## src/rtl/reg_operand_sequencer.sv

```systemverilog
// Operand sequencer for a single-read/single-write register file: reads rs1 (and rs2),
// issues operands to the ALU, waits for the result and optionally writes it back to rd.
module reg_operand_sequencer #(
    parameter int DATA_W  = 16,
    parameter int SEL_W   = 3,
    parameter int TIMEOUT = 0
) (
    input  logic              clk,
    input  logic              rst,
    input  logic              req_valid,
    output logic              req_ready,
    input  logic [SEL_W-1:0]  req_rs1,
    input  logic [SEL_W-1:0]  req_rs2,
    input  logic [SEL_W-1:0]  req_rd,
    input  logic              req_two_op,
    input  logic              req_wb,
    output logic [SEL_W-1:0]  rf_sel_out,
    output logic              rf_output_enable,
    input  logic [DATA_W-1:0] rf_data_out,
    output logic [SEL_W-1:0]  rf_sel_in,
    output logic              rf_write_enable,
    output logic [DATA_W-1:0] rf_data_in,
    output logic              op_valid,
    input  logic              op_ready,
    output logic [DATA_W-1:0] op_a,
    output logic [DATA_W-1:0] op_b,
    input  logic              res_valid,
    output logic              res_ready,
    input  logic [DATA_W-1:0] res_data,
    output logic              busy,
    output logic              err_timeout
);

    localparam int CNT_W = (TIMEOUT > 1) ? $clog2(TIMEOUT) : 1;

    typedef enum logic [2:0] {
        IDLE,
        READ_A,
        READ_B,
        ISSUE,
        WAIT_RES,
        WRITE
    } state_t;

    state_t              state_q, state_d;
    logic [SEL_W-1:0]    rs1_q, rs1_d, rs2_q, rs2_d, rd_q, rd_d;
    logic                two_q, two_d, wb_q, wb_d;
    logic [DATA_W-1:0]   opa_q, opa_d, opb_q, opb_d, res_q, res_d;
    logic [CNT_W-1:0]    cnt_q, cnt_d;

    always_comb begin
        state_d          = state_q;
        rs1_d            = rs1_q;
        rs2_d            = rs2_q;
        rd_d             = rd_q;
        two_d            = two_q;
        wb_d             = wb_q;
        opa_d            = opa_q;
        opb_d            = opb_q;
        res_d            = res_q;
        cnt_d            = cnt_q;
        req_ready        = 1'b0;
        rf_sel_out       = '0;
        rf_output_enable = 1'b0;
        rf_sel_in        = '0;
        rf_write_enable  = 1'b0;
        rf_data_in       = '0;
        op_valid         = 1'b0;
        res_ready        = 1'b0;
        err_timeout      = 1'b0;

        case (state_q)
            IDLE: begin
                req_ready = 1'b1;
                if (req_valid) begin
                    rs1_d   = req_rs1;
                    rs2_d   = req_rs2;
                    rd_d    = req_rd;
                    two_d   = req_two_op;
                    wb_d    = req_wb;
                    state_d = READ_A;
                end
            end
            READ_A: begin
                rf_sel_out       = rs1_q;
                rf_output_enable = 1'b1;
                opa_d            = rf_data_out;
                if (two_q) begin
                    state_d = READ_B;
                end else begin
                    opb_d   = '0;
                    state_d = ISSUE;
                end
            end
            READ_B: begin
                rf_sel_out       = rs2_q;
                rf_output_enable = 1'b1;
                opb_d            = rf_data_out;
                state_d          = ISSUE;
            end
            ISSUE: begin
                op_valid = 1'b1;
                if (op_ready) begin
                    cnt_d   = '0;
                    state_d = WAIT_RES;
                end
            end
            WAIT_RES: begin
                res_ready = 1'b1;
                if (res_valid) begin
                    res_d   = res_data;
                    state_d = wb_q ? WRITE : IDLE;
                end else if (TIMEOUT > 0) begin
                    // cnt_q counts completed result-less cycles; the last one aborts
                    if (cnt_q == CNT_W'(TIMEOUT - 1)) begin
                        err_timeout = 1'b1;
                        state_d     = IDLE;
                    end else begin
                        cnt_d = cnt_q + 1'b1;
                    end
                end
            end
            WRITE: begin
                rf_sel_in       = rd_q;
                rf_data_in      = res_q;
                rf_write_enable = 1'b1;
                state_d         = IDLE;
            end
            default: state_d = IDLE;
        endcase

        // Strobes are squelched while reset is held so no write or handshake slips out.
        if (rst) begin
            req_ready        = 1'b0;
            rf_output_enable = 1'b0;
            rf_write_enable  = 1'b0;
            op_valid         = 1'b0;
            res_ready        = 1'b0;
            err_timeout      = 1'b0;
        end
    end

    always_ff @(posedge clk) begin
        if (rst) begin
            state_q <= IDLE;
            rs1_q   <= '0;
            rs2_q   <= '0;
            rd_q    <= '0;
            two_q   <= 1'b0;
            wb_q    <= 1'b0;
            opa_q   <= '0;
            opb_q   <= '0;
            res_q   <= '0;
            cnt_q   <= '0;
        end else begin
            state_q <= state_d;
            rs1_q   <= rs1_d;
            rs2_q   <= rs2_d;
            rd_q    <= rd_d;
            two_q   <= two_d;
            wb_q    <= wb_d;
            opa_q   <= opa_d;
            opb_q   <= opb_d;
            res_q   <= res_d;
            cnt_q   <= cnt_d;
        end
    end

    assign op_a = opa_q;
    assign op_b = opb_q;
    assign busy = (state_q != IDLE);

endmodule

```

## config.mk

```make
export PLATFORM = asap7
export DESIGN_NAME = reg_operand_sequencer
export DESIGN_NICKNAME = d
export VERILOG_FILES = /design/src/rtl/reg_operand_sequencer.sv
export SDC_FILE = /design/constraint.sdc
export NUM_CORES = 1
export LEC_CHECK = 0
export ABC_CLOCK_PERIOD_IN_PS = 467
export BUFFER_PORTS_ARGS = -buffer_cell BUFx2_ASAP7_75t_R
export CORE_MARGIN = 2
export CORE_UTILIZATION = 30
export CORNER = BC
export DETAILED_ROUTE_END_ITERATION = 10
export SYNTH_ARGS = -nofsm -noshare
export SYNTH_HDL_FRONTEND = slang
export SYNTH_SLANG_ARGS = --single-unit
```

## constraint.sdc

```tcl
# times in ps, capacitances in fF
create_clock -name clk -period 467 [get_ports clk]
set_input_delay 0 -clock clk [delete_from_list [all_inputs] [get_ports clk]]
set_output_delay 0 -clock clk [all_outputs]
set_load 10 [all_outputs]
```

**Yosys cells after proc, flatten, opt, wreduce, memory -nomap -nowiden**

Index checks and enable logic that the tools add are counted.

- Output and inout bits: 61
- Register bits: 62
- Bits of input ports: 48

- Equality and inequality tests: 9
- Reduce and logical (&&, ||, !) cells: 8
- Multiplexer cells: 21

Operators by type and width:

| cell | count |
|---|---|
| 2-to-1 mux 16 bit | 2 |
| one-hot mux 16 bit (2 select lines) | 1 |
| 2-to-1 mux 3 bit | 5 |
| one-hot mux 3 bit (5 select lines) | 1 |
| 2-to-1 mux 1 bit | 11 |
| != test 2 bit (second input constant) | 4 |
| equality test 3 x 2 -> 1 bit (second input constant) | 2 |
| equality test 3 bit (second input constant) | 2 |
| one-hot mux 3 bit (2 select lines) | 1 |
| AND reduction 2 bit | 3 |
| equality test 3 x 1 -> 1 bit (second input constant) | 1 |
| logical NOT 3 bit | 1 |
| AND reduction 3 bit | 1 |
| nonzero test 3 bit | 1 |
| nonzero test 2 bit | 1 |
| OR reduction 2 bit | 1 |

**Depth between registers and ports, before layout**

Gate-level depths: netlist of the first run.

- Depth in word-level cells: 4
- Mapped depth: 7
- Mapped depth without buffers: 4

**Worst setup path before layout of the first run**

OpenSTA, ideal clock, no wires.

- Path type: register to register
- Start point: register state_q[2]
- End point: register res_q[10]
- Path buffers: 2
- Setup slack: 305.3 ps
- Required time: 451.8 ps
- Arrival time: 146.5 ps
- Setup time: 15.2 ps
- Cell stages (with the launch flop): 6
- Path through: DFFHQNx1 BUFx3 OR4x2 BUFx6f NAND2x1 OA211x2

- Cells in the longest elaborated chain, start to end: 2

RTL lines:

| element | RTL line | source |
|---|---|---|
| start: declaration | 45 | `state_t state_q, state_d;` |
| start signal: assignment | 156 | `state_q <= state_d;` |
| equality test 3 bit | 72 | `case (state_q)` |
| AND reduction 2 bit (no line) | n/a |  |
| end signal: assignment | 164 | `res_q <= res_d;` |
| end: declaration | 48 | `logic [DATA_W-1:0] opa_q, opa_d, opb_q, opb_d, res_q, res_d;` |

No other way between the ends.
A chain may end at the register's enable or synchronous reset.

**Final worst setup path of the first run**

- Start point: register state_q[2]
- End point: output rf_sel_out[2]

- Cells in the longest elaborated chain, start to end: 2
- Elaborated cells on any way between the ends: 3
- Classes of those cells: eq/ne (2); mux (1)

RTL lines:

| element | RTL line | source |
|---|---|---|
| equality test 3 x 2 -> 1 bit / equality test 3 x 1 -> 1 bit (equally long branches) | 72 |  |
| one-hot mux 3 bit (2 select lines) * | 72 |  |
| end: declaration | 17 | `output logic [SEL_W-1:0] rf_sel_out,` |

Mark *: on every way between the ends. The rest lies on a longest branch, timed or not.

==> results.json, run 1 <==
{
  "status": "finished, final reports clean",
  "vias": 3547,
  "wl_m2_um": 408,
  "coreArea_um2": 124,
  "dr.pass1.iters": 4,
  "cts_setup_buffers": 0,
  "route.detailed.drc": 0,
  "yosysMostFrequentCell": "DFFHQNx1",
  "r2r_start": "state_q[2]$_SDFFE_PP0P_",
  "cts_tree": "done",
  "ys_warn_count": 1,
  "viasPerCell": 5.80,
  "initialDrtViolationCount": 126,
  "yosysTopAreaCell": "DFFHQNx1",
  "cts_buffers": 9,
  "crit_fanout": 36,
  "ir_worst_vdd_v": 0.00442,
  "hp-class": "in -> reg",
  "yosys_register_bits": 62,
  "critPathCapture": "rf_sel_out[2]",
  "final_nets": 574,
  "cts.sinks": 62,
  "die_area_um2": 232,
  "die_h_um": 15.2,
  "fillers": 579,
  "dp_hpwl_um": 705,
  "insertion_delay_ps": 46,
  "gp_congestion": 0.557,
  "cp-start-kind": "flip-flop",
  "hold_viol_final": 0,
  "grt_pass1_wl_um": 1580,
  "rsz0062_at_grt": "no",
  "avgSynthCellArea_um2": 0.135,
  "slew_viol_final": 0,
  "min_period_over_period_pct": 68.6,
  "port_buffers": 107,
  "final_layout_size_suffix_gt1_share_pct": 61.9,
  "htreeDepth": 3,
  "hold_ws_ps": 4.01,
  "synth_top_area_share_pct": 47.8,
  "ant_nets": 0,
  "clockPowerShare_pct": 30.8,
  "switching_power_uw": 183,
  "synthFlopType": "DFFHQNx1",
  "num_rows": 41,
  "num_antenna_cells": 0,
  "r2r_end": "op_a[11]$_SDFFE_PP0P_",
  "area_growth_pct": 55.6,
  "multi_input_area_um2": 15.7,
  "synth_fp_nets": 328,
  "power_frac_seq_pct": 40.6,
  "cts_root_buf": "BUFx4",
  "clock.fmax_ghz": 3.12,
  "fin_util_pct": 47.6,
  "p_leak_nw": 35.5,
  "finalSetupViolations": 0,
  "wl_m4_um": 148,
  "grt_max_degree": 39,
  "worst_slew_pin_slew_ps": 236,
  "synth_common_cells": "DFFHQNx1 (62), NAND2x1 (47), OA211x2 (45)",
  "m3_length_um": 473,
  "critPathArrivalTime_ps": 320,
  "wl_per_cell_um": 1.76,
  "cts_buffer_depth": 2,
  "min_period_ps": 320,
  "syn_area_um2": 37.9,
  "swShare_pct": 31.0,
  "maxCapViolCount": 0,
  "grt.overflow.total": 0,
  "pwr-share-comb_pct": 28.6,
  "initial_core_util_pct": 30.6,
  "ys_async_sr_fraction_pct": 0,
  "track_usage_pct": 5.44,
  "relSlewSlack_pct": 26.3,
  "fin_skew_ps": 2.41,
  "wirelength_um": 1080,
  "rr_worst_depth": 4,
  "setup_tns_ps": 0,
  "first_global_vias": 3125,
  "total_power_uw": 591,
  "internal_power_uw": 408,
  "end_kind": "output pin",
  "seqCellArea_um2": 18.1,
  "die_w_um": 15.2,
  "path_class": "reg -> out",
  "clk_pin_slew_ps": 15,
  "powerDensity_mw_per_mm2": 10000,
  "synthCells": 280,
  "cts.repair.resized": 0,
  "ys_seq_area_share_pct": 47.8,
  "r2r_slack_ps": 197,
  "critPathLaunch": "state_q[2]$_SDFFE_PP0P_",
  "ios": 109,
  "synth_area_leaders": "DFFHQNx1 (48%), OA211x2 (14%), NAND2x1 (11%)",
  "cts-hold-fix-buffers": 102,
  "synthDistinctLibCells": 24,
  "crit_required_ps": 467
}
## area by class of cell
cell class,count,share of cell area [%]
sequential,62,30.7
tap,82,4.06
tie,1,0.0743
multi-input combinational,155,26.7
clock buffer,14,3.34
inverter,38,2.92
timing repair buffer,259,32.1
clock inverter,1,0.124
## layer usage
layer	up-vias	global-route usage, %	part of all wire (%)
M7	-	0	0
M6	0	0	0
M5	0	2.37	4.3
M4	50	4.00	14
M3	238	9.77	44
M2	1824	10.8	38
M1	1435	-	-
## placed cells by master (no fill, tap or decap)
cell / synthesis / layout
OR3x1: 3 / 3
TIELOx1: 1 / 1
BUFx4: 0 / 9
NAND2x1: 47 / 47
OA211x2: 45 / 45
OR4x1: 1 / 1
OAI22x1: 3 / 3
AND3x1: 3 / 3
OA21x2: 1 / 1
INVx1: 36 / 36
INVx3: 2 / 3
AND3x2: 1 / 1
AO21x1: 1 / 1
AOI21x1: 2 / 2
OR4x2: 1 / 1
BUFx4f: 0 / 1
OAI21x1: 2 / 2
AND4x1: 2 / 2
BUFx3: 6 / 1
AO32x1: 16 / 16
NOR2x1: 23 / 23
BUFx2: 12 / 258
BUFx12: 0 / 4
OR2x2: 1 / 1
AND2x2: 3 / 3
DFFHQNx1: 62 / 62
## per-stage QoR
step / setup WS [ps] / area, um2 / instances
CTS: 154 / 55.3 / 563
global placement: 207 / 45.9 / 446
global route: 133 / 58.9 / 612
floorplan: 305 / 37.8 / 280
finish: 147 / 58.9 / 612
detailed placement: 202 / 45.9 / 446
## logic make-up after synthesis
logic type	Yosys count	share of synthesized area, %
AO/OA/AOI/OAI	70	21.7
buffers and inverters	62	10.6
flip-flops	62	47.8
other	1	0.116
AND/OR/NAND/NOR	85	19.9
## state kept, by name, indices dropped and copies added (netlist names)
| signal | count |
|---|---|
| rs1_q | 3 |
| state_q | 3 |
| rs2_q | 3 |
| op_b | 16 |
| op_a | 16 |
| rd_q | 3 |
| wb_q | 1 |
| res_q | 16 |
| two_q | 1 |
## worst min path at each step
stage | start | endpoint | slack [ps] | depth (start not counted)
after floorplan | rf_data_out[0] | op_b[0]$_SDFFE_PP0P_ | 3 | 1
after global placement | rf_data_out[10] | op_b[10]$_SDFFE_PP0P_ | 16 | 2
after detailed placement | rf_data_out[1] | op_b[1]$_SDFFE_PP0P_ | 16 | 2
after CTS | req_rd[2] | rd_q[2]$_SDFFE_PP0P_ | -28 | 2
after global routing | res_valid | state_q[2]$_SDFFE_PP0P_ | 2 | 5
final | res_valid | state_q[2]$_SDFFE_PP0P_ | 4 | 5
## power by group through the flow
stage          sequential [mW]  combinational, mW  clock (mW)
2_1_floorplan            0.243              0.117           0
3_3_place_gp             0.247              0.140           0
3_5_place_dp             0.246              0.141           0
4_1_cts                  0.240              0.159       0.185
5_1_grt                  0.240              0.176       0.191
6_report                 0.240              0.169       0.182
## worst max-delay path, stage by stage, from the launching register on
cell and delay, ps:
DFFHQNx1 67, INVx1 25, OR3x1 97, OAI22x1 29
BUFx2 32
(Power assumes the default switching activity.)
==> run 2: changes to the inputs <==
--- a/config.mk
+++ b/config.mk
@@ -5,7 +5,8 @@
 export SDC_FILE = /design/constraint.sdc
 export NUM_CORES = 1
 export LEC_CHECK = 0
-export ABC_CLOCK_PERIOD_IN_PS = 467
+export ABC_AREA = 1
+export ABC_CLOCK_PERIOD_IN_PS = 280
 export BUFFER_PORTS_ARGS = -buffer_cell BUFx2_ASAP7_75t_R
 export CORE_MARGIN = 2
 export CORE_UTILIZATION = 30
==> constraint.sdc (replaced) <==
# times in ps, capacitances in fF
create_clock -name clk -period 280 [get_ports clk]
set_input_delay 0 -clock clk [delete_from_list [all_inputs] [get_ports clk]]
set_output_delay 0 -clock clk [all_outputs]
set_load 10 [all_outputs]
==> run 2 against run 1 <==
Effect of this change: critical path type unchanged; global-route usage about the same; sequential power rose by 76%; final area is 6.9% higher; die area is 7.2% higher; clock power grew 35%; count of clock-buffer cells in the layout is the same; worst setup slack worse by 110 ps; largest power group unchanged; core utilization fell by 1.3 points; sequential share of layout area shrank 2.0 points; routed wire length up 5.4%.
==> results.json, run 2 <==
{
  "cp-start-kind": "flip-flop",
  "hold_viol_final": 0,
  "rsz0062_at_grt": "no",
  "synthFlopType": "DFFHQNx1",
  "vias": 3637,
  "maxCapViolCount": 0,
  "die_area_um2": 249,
  "place_ws_ps": 74.6,
  "critPathLaunch": "state_q[0]$_SDFFE_PP0P_",
  "gp_congestion": 0.533,
  "fin_skew_ps": 2.63,
  "wl_per_cell_um": 1.73,
  "fillers": 727,
  "final_cell_mix": "BUFx2 (257), DFFHQNx1 (62), OA21x2 (59), AOI21x1 (46), INVx1 (39)",
  "die_h_um": 15.8,
  "clock.fmax_ghz": 4.06,
  "initialDrtViolationCount": 34,
  "syn_area_um2": 41.6,
  "cp.depth": 5,
  "die_w_um": 15.8,
  "wl_m4_um": 176,
  "wl_m2_um": 421,
  "ys_seq_area_share_pct": 43.5,
  "finalSetupViolations": 0,
  "yosys.area_share.simple_pct": 17.6,
  "avgSynthCellArea_um2": 0.132,
  "m3_length_um": 497,
  "yosys.area_share.xor_xnor_pct": 0,
  "hp-class": "in -> reg",
  "critPathMaxStageDelay_ps": 58,
  "crit_required_ps": 280,
  "final_nets": 614,
  "cts.sinks": 62,
  "area_growth_pct": 51.5,
  "yosysMostFrequentCell": "DFFHQNx1",
  "initial_core_util_pct": 30.6,
  "synth_top_area_share_pct": 43.5,
  "ys_async_sr_fraction_pct": 0,
  "viasPerCell": 5.54,
  "status": "finished, final reports clean",
  "total_power_mw": 1.08,
  "final_area_um2": 63.0,
  "cts.repair.resized": 0,
  "min_path_cells": 5,
  "hp-start": "res_data[1]",
  "final_common_cell": "BUFx2",
  "grt_pass1_wl_um": 1720,
  "worst_slew_pin_slew_ps": 153,
  "postLayoutSetupSlackWorst_ps": 33.6,
  "p_leak_nw": 38.0,
  "slew_viol_final": 0,
  "ys_warn_count": 1,
  "clk_pin_slew_ps": 16,
  "wirelength_um": 1140,
  "first_global_vias": 3322,
  "num_antenna_cells": 0,
  "final_layout_size_suffix_gt1_share_pct": 60.1,
  "placed_cell_area_um2": 50.4,
  "synth_common_cells": "DFFHQNx1 (62), OA21x2 (59), AOI21x1 (46)",
  "critPathArrivalTime_ps": 246,
  "coreArea_um2": 136,
  "path_cells": "INVx1, AND3x1, INVx2, OAI22x1, BUFx2",
  "relSlewSlack_pct": 52.2,
  "place_inst": 491,
  "route.detailed.drc": 0,
  "ios": 109,
  "yosys.area_share.adder_pct": 0,
  "min_period_over_period_pct": 88.0,
  "ant_nets": 0,
  "end_kind": "output pin",
  "insertion_delay_ps": 46,
  "cts_tree": "done",
  "r2r_start": "state_q[0]$_SDFFE_PP0P_",
  "synth_comb_area_leader": "compound AO/OA/AOI/OAI gates",
  "dp_hpwl_um": 796,
  "port_buffers": 107,
  "grt_max_degree": 48,
  "path_buf_inv": 3,
  "yosys_register_bits": 62,
  "cts-hold-fix-buffers": 102,
  "instances_no_fill": 657,
  "synth_compound_area_share_pct": 29.5,
  "critPathTopFamily": "buffers and inverters",
  "cts_setup_buffers": 0,
  "crit_slowest_cell": "DFFHQNx1",
  "cts_buffer_depth": 2,
  "crit_fanout": 19,
  "powerDensity_mw_per_mm2": 17200,
  "cts_buffers": 9,
  "min_period_ps": 246,
  "setup_tns_ps": 0,
  "cts_root_buf": "BUFx4",
  "yosysTopAreaCell": "DFFHQNx1",
  "num_rows": 43,
  "synthCells": 316,
  "path_class": "reg -> out",
  "grt.overflow.total": 0,
  "rr_worst_depth": 7,
  "dr.pass1.iters": 4,
  "htreeDepth": 3,
  "synthDistinctLibCells": 23,
  "synth_fp_nets": 364,
  "synth_area_leaders": "DFFHQNx1 (43%), OA21x2 (14%), AOI21x1 (13%)",
  "ir_worst_vdd_v": 0.00473,
  "track_usage_pct": 5.48
}
-- run 2: changes by cell type after synthesis, sizes merged, moves of 9 or more --
cell / previous run / this run
AO32: 16 / 0
OA21: 1 / 59
OA211: 45 / 0
NAND2: 47 / 38
AOI21: 2 / 46
-- run 2: stage by stage --
| stage | hold WS (ps) | utilization (%) |
|---|---|---|
| 6_report | 3.12 | 46.3 |
| 5_1_grt | 1.10 | 46.3 |
| 4_1_cts | -31.6 | 43.7 |
| 3_5_place_dp | 17.1 | 37.0 |
| 3_3_place_gp | 16.8 | 37.0 |
| 2_1_floorplan | 2.78 | - |
-- run 2: cell families (layout without fill, tap and decap cells) --
| kind of cell | Yosys count | in the layout |
|---|---|---|
| compound gates | 111 | 111 |
| simple gates | 77 | 77 |
| buf+inv | 65 | 320 |
| flops | 62 | 62 |
| other cells | 1 | 1 |
-- run 2: cell type report --
class                           count  area, um2  share of cell area [%]
Tap cell                           86       2.51                    3.98
Clock buffer                       14       1.50                    2.38
Timing Repair Buffer              262       19.2                    30.5
Tie cell                            1     0.0437                  0.0694
Sequential cell                    62       18.1                    28.7
Inverter                           42       1.91                    3.03
Multi-Input combinational cell    188       19.6                    31.1
Clock inverter                      2      0.146                   0.231
-- run 2: path summary, 6_finish.rpt --
| check | end | slack [ps] |
|---|---|---|
| worst min register to register | wb_q$_SDFFE_PP0P_ | 43 |
| worst max-delay path | rf_sel_out[0] | 34 |
| worst min-delay path | res_q[1]$_SDFFE_PP0P_ | 3 |
| worst max register to register | res_q[2]$_SDFFE_PP0P_ | 64 |
-- run 2: power by group --
part	switching (mW)	internal [mW]
clock network	0.122	0.123
logic	0.252	0.163
registers	0.0244	0.398
-- run 2: tightest hold or removal path: cells and delay by family --
kind	cells	cell delay (ps)
AOI/OAI and AO/OA	1	15
buffers and inverters	4	46
-- run 2: metal layers --
metal,global-route usage (%),part of all wire (%),up-vias
M1,-,-,1511
M2,11.2,37,1855
M3,9.92,44,226
M4,4.55,16,45
M5,1.33,3.4,0
M6,0,0,0
M7,0,0,-
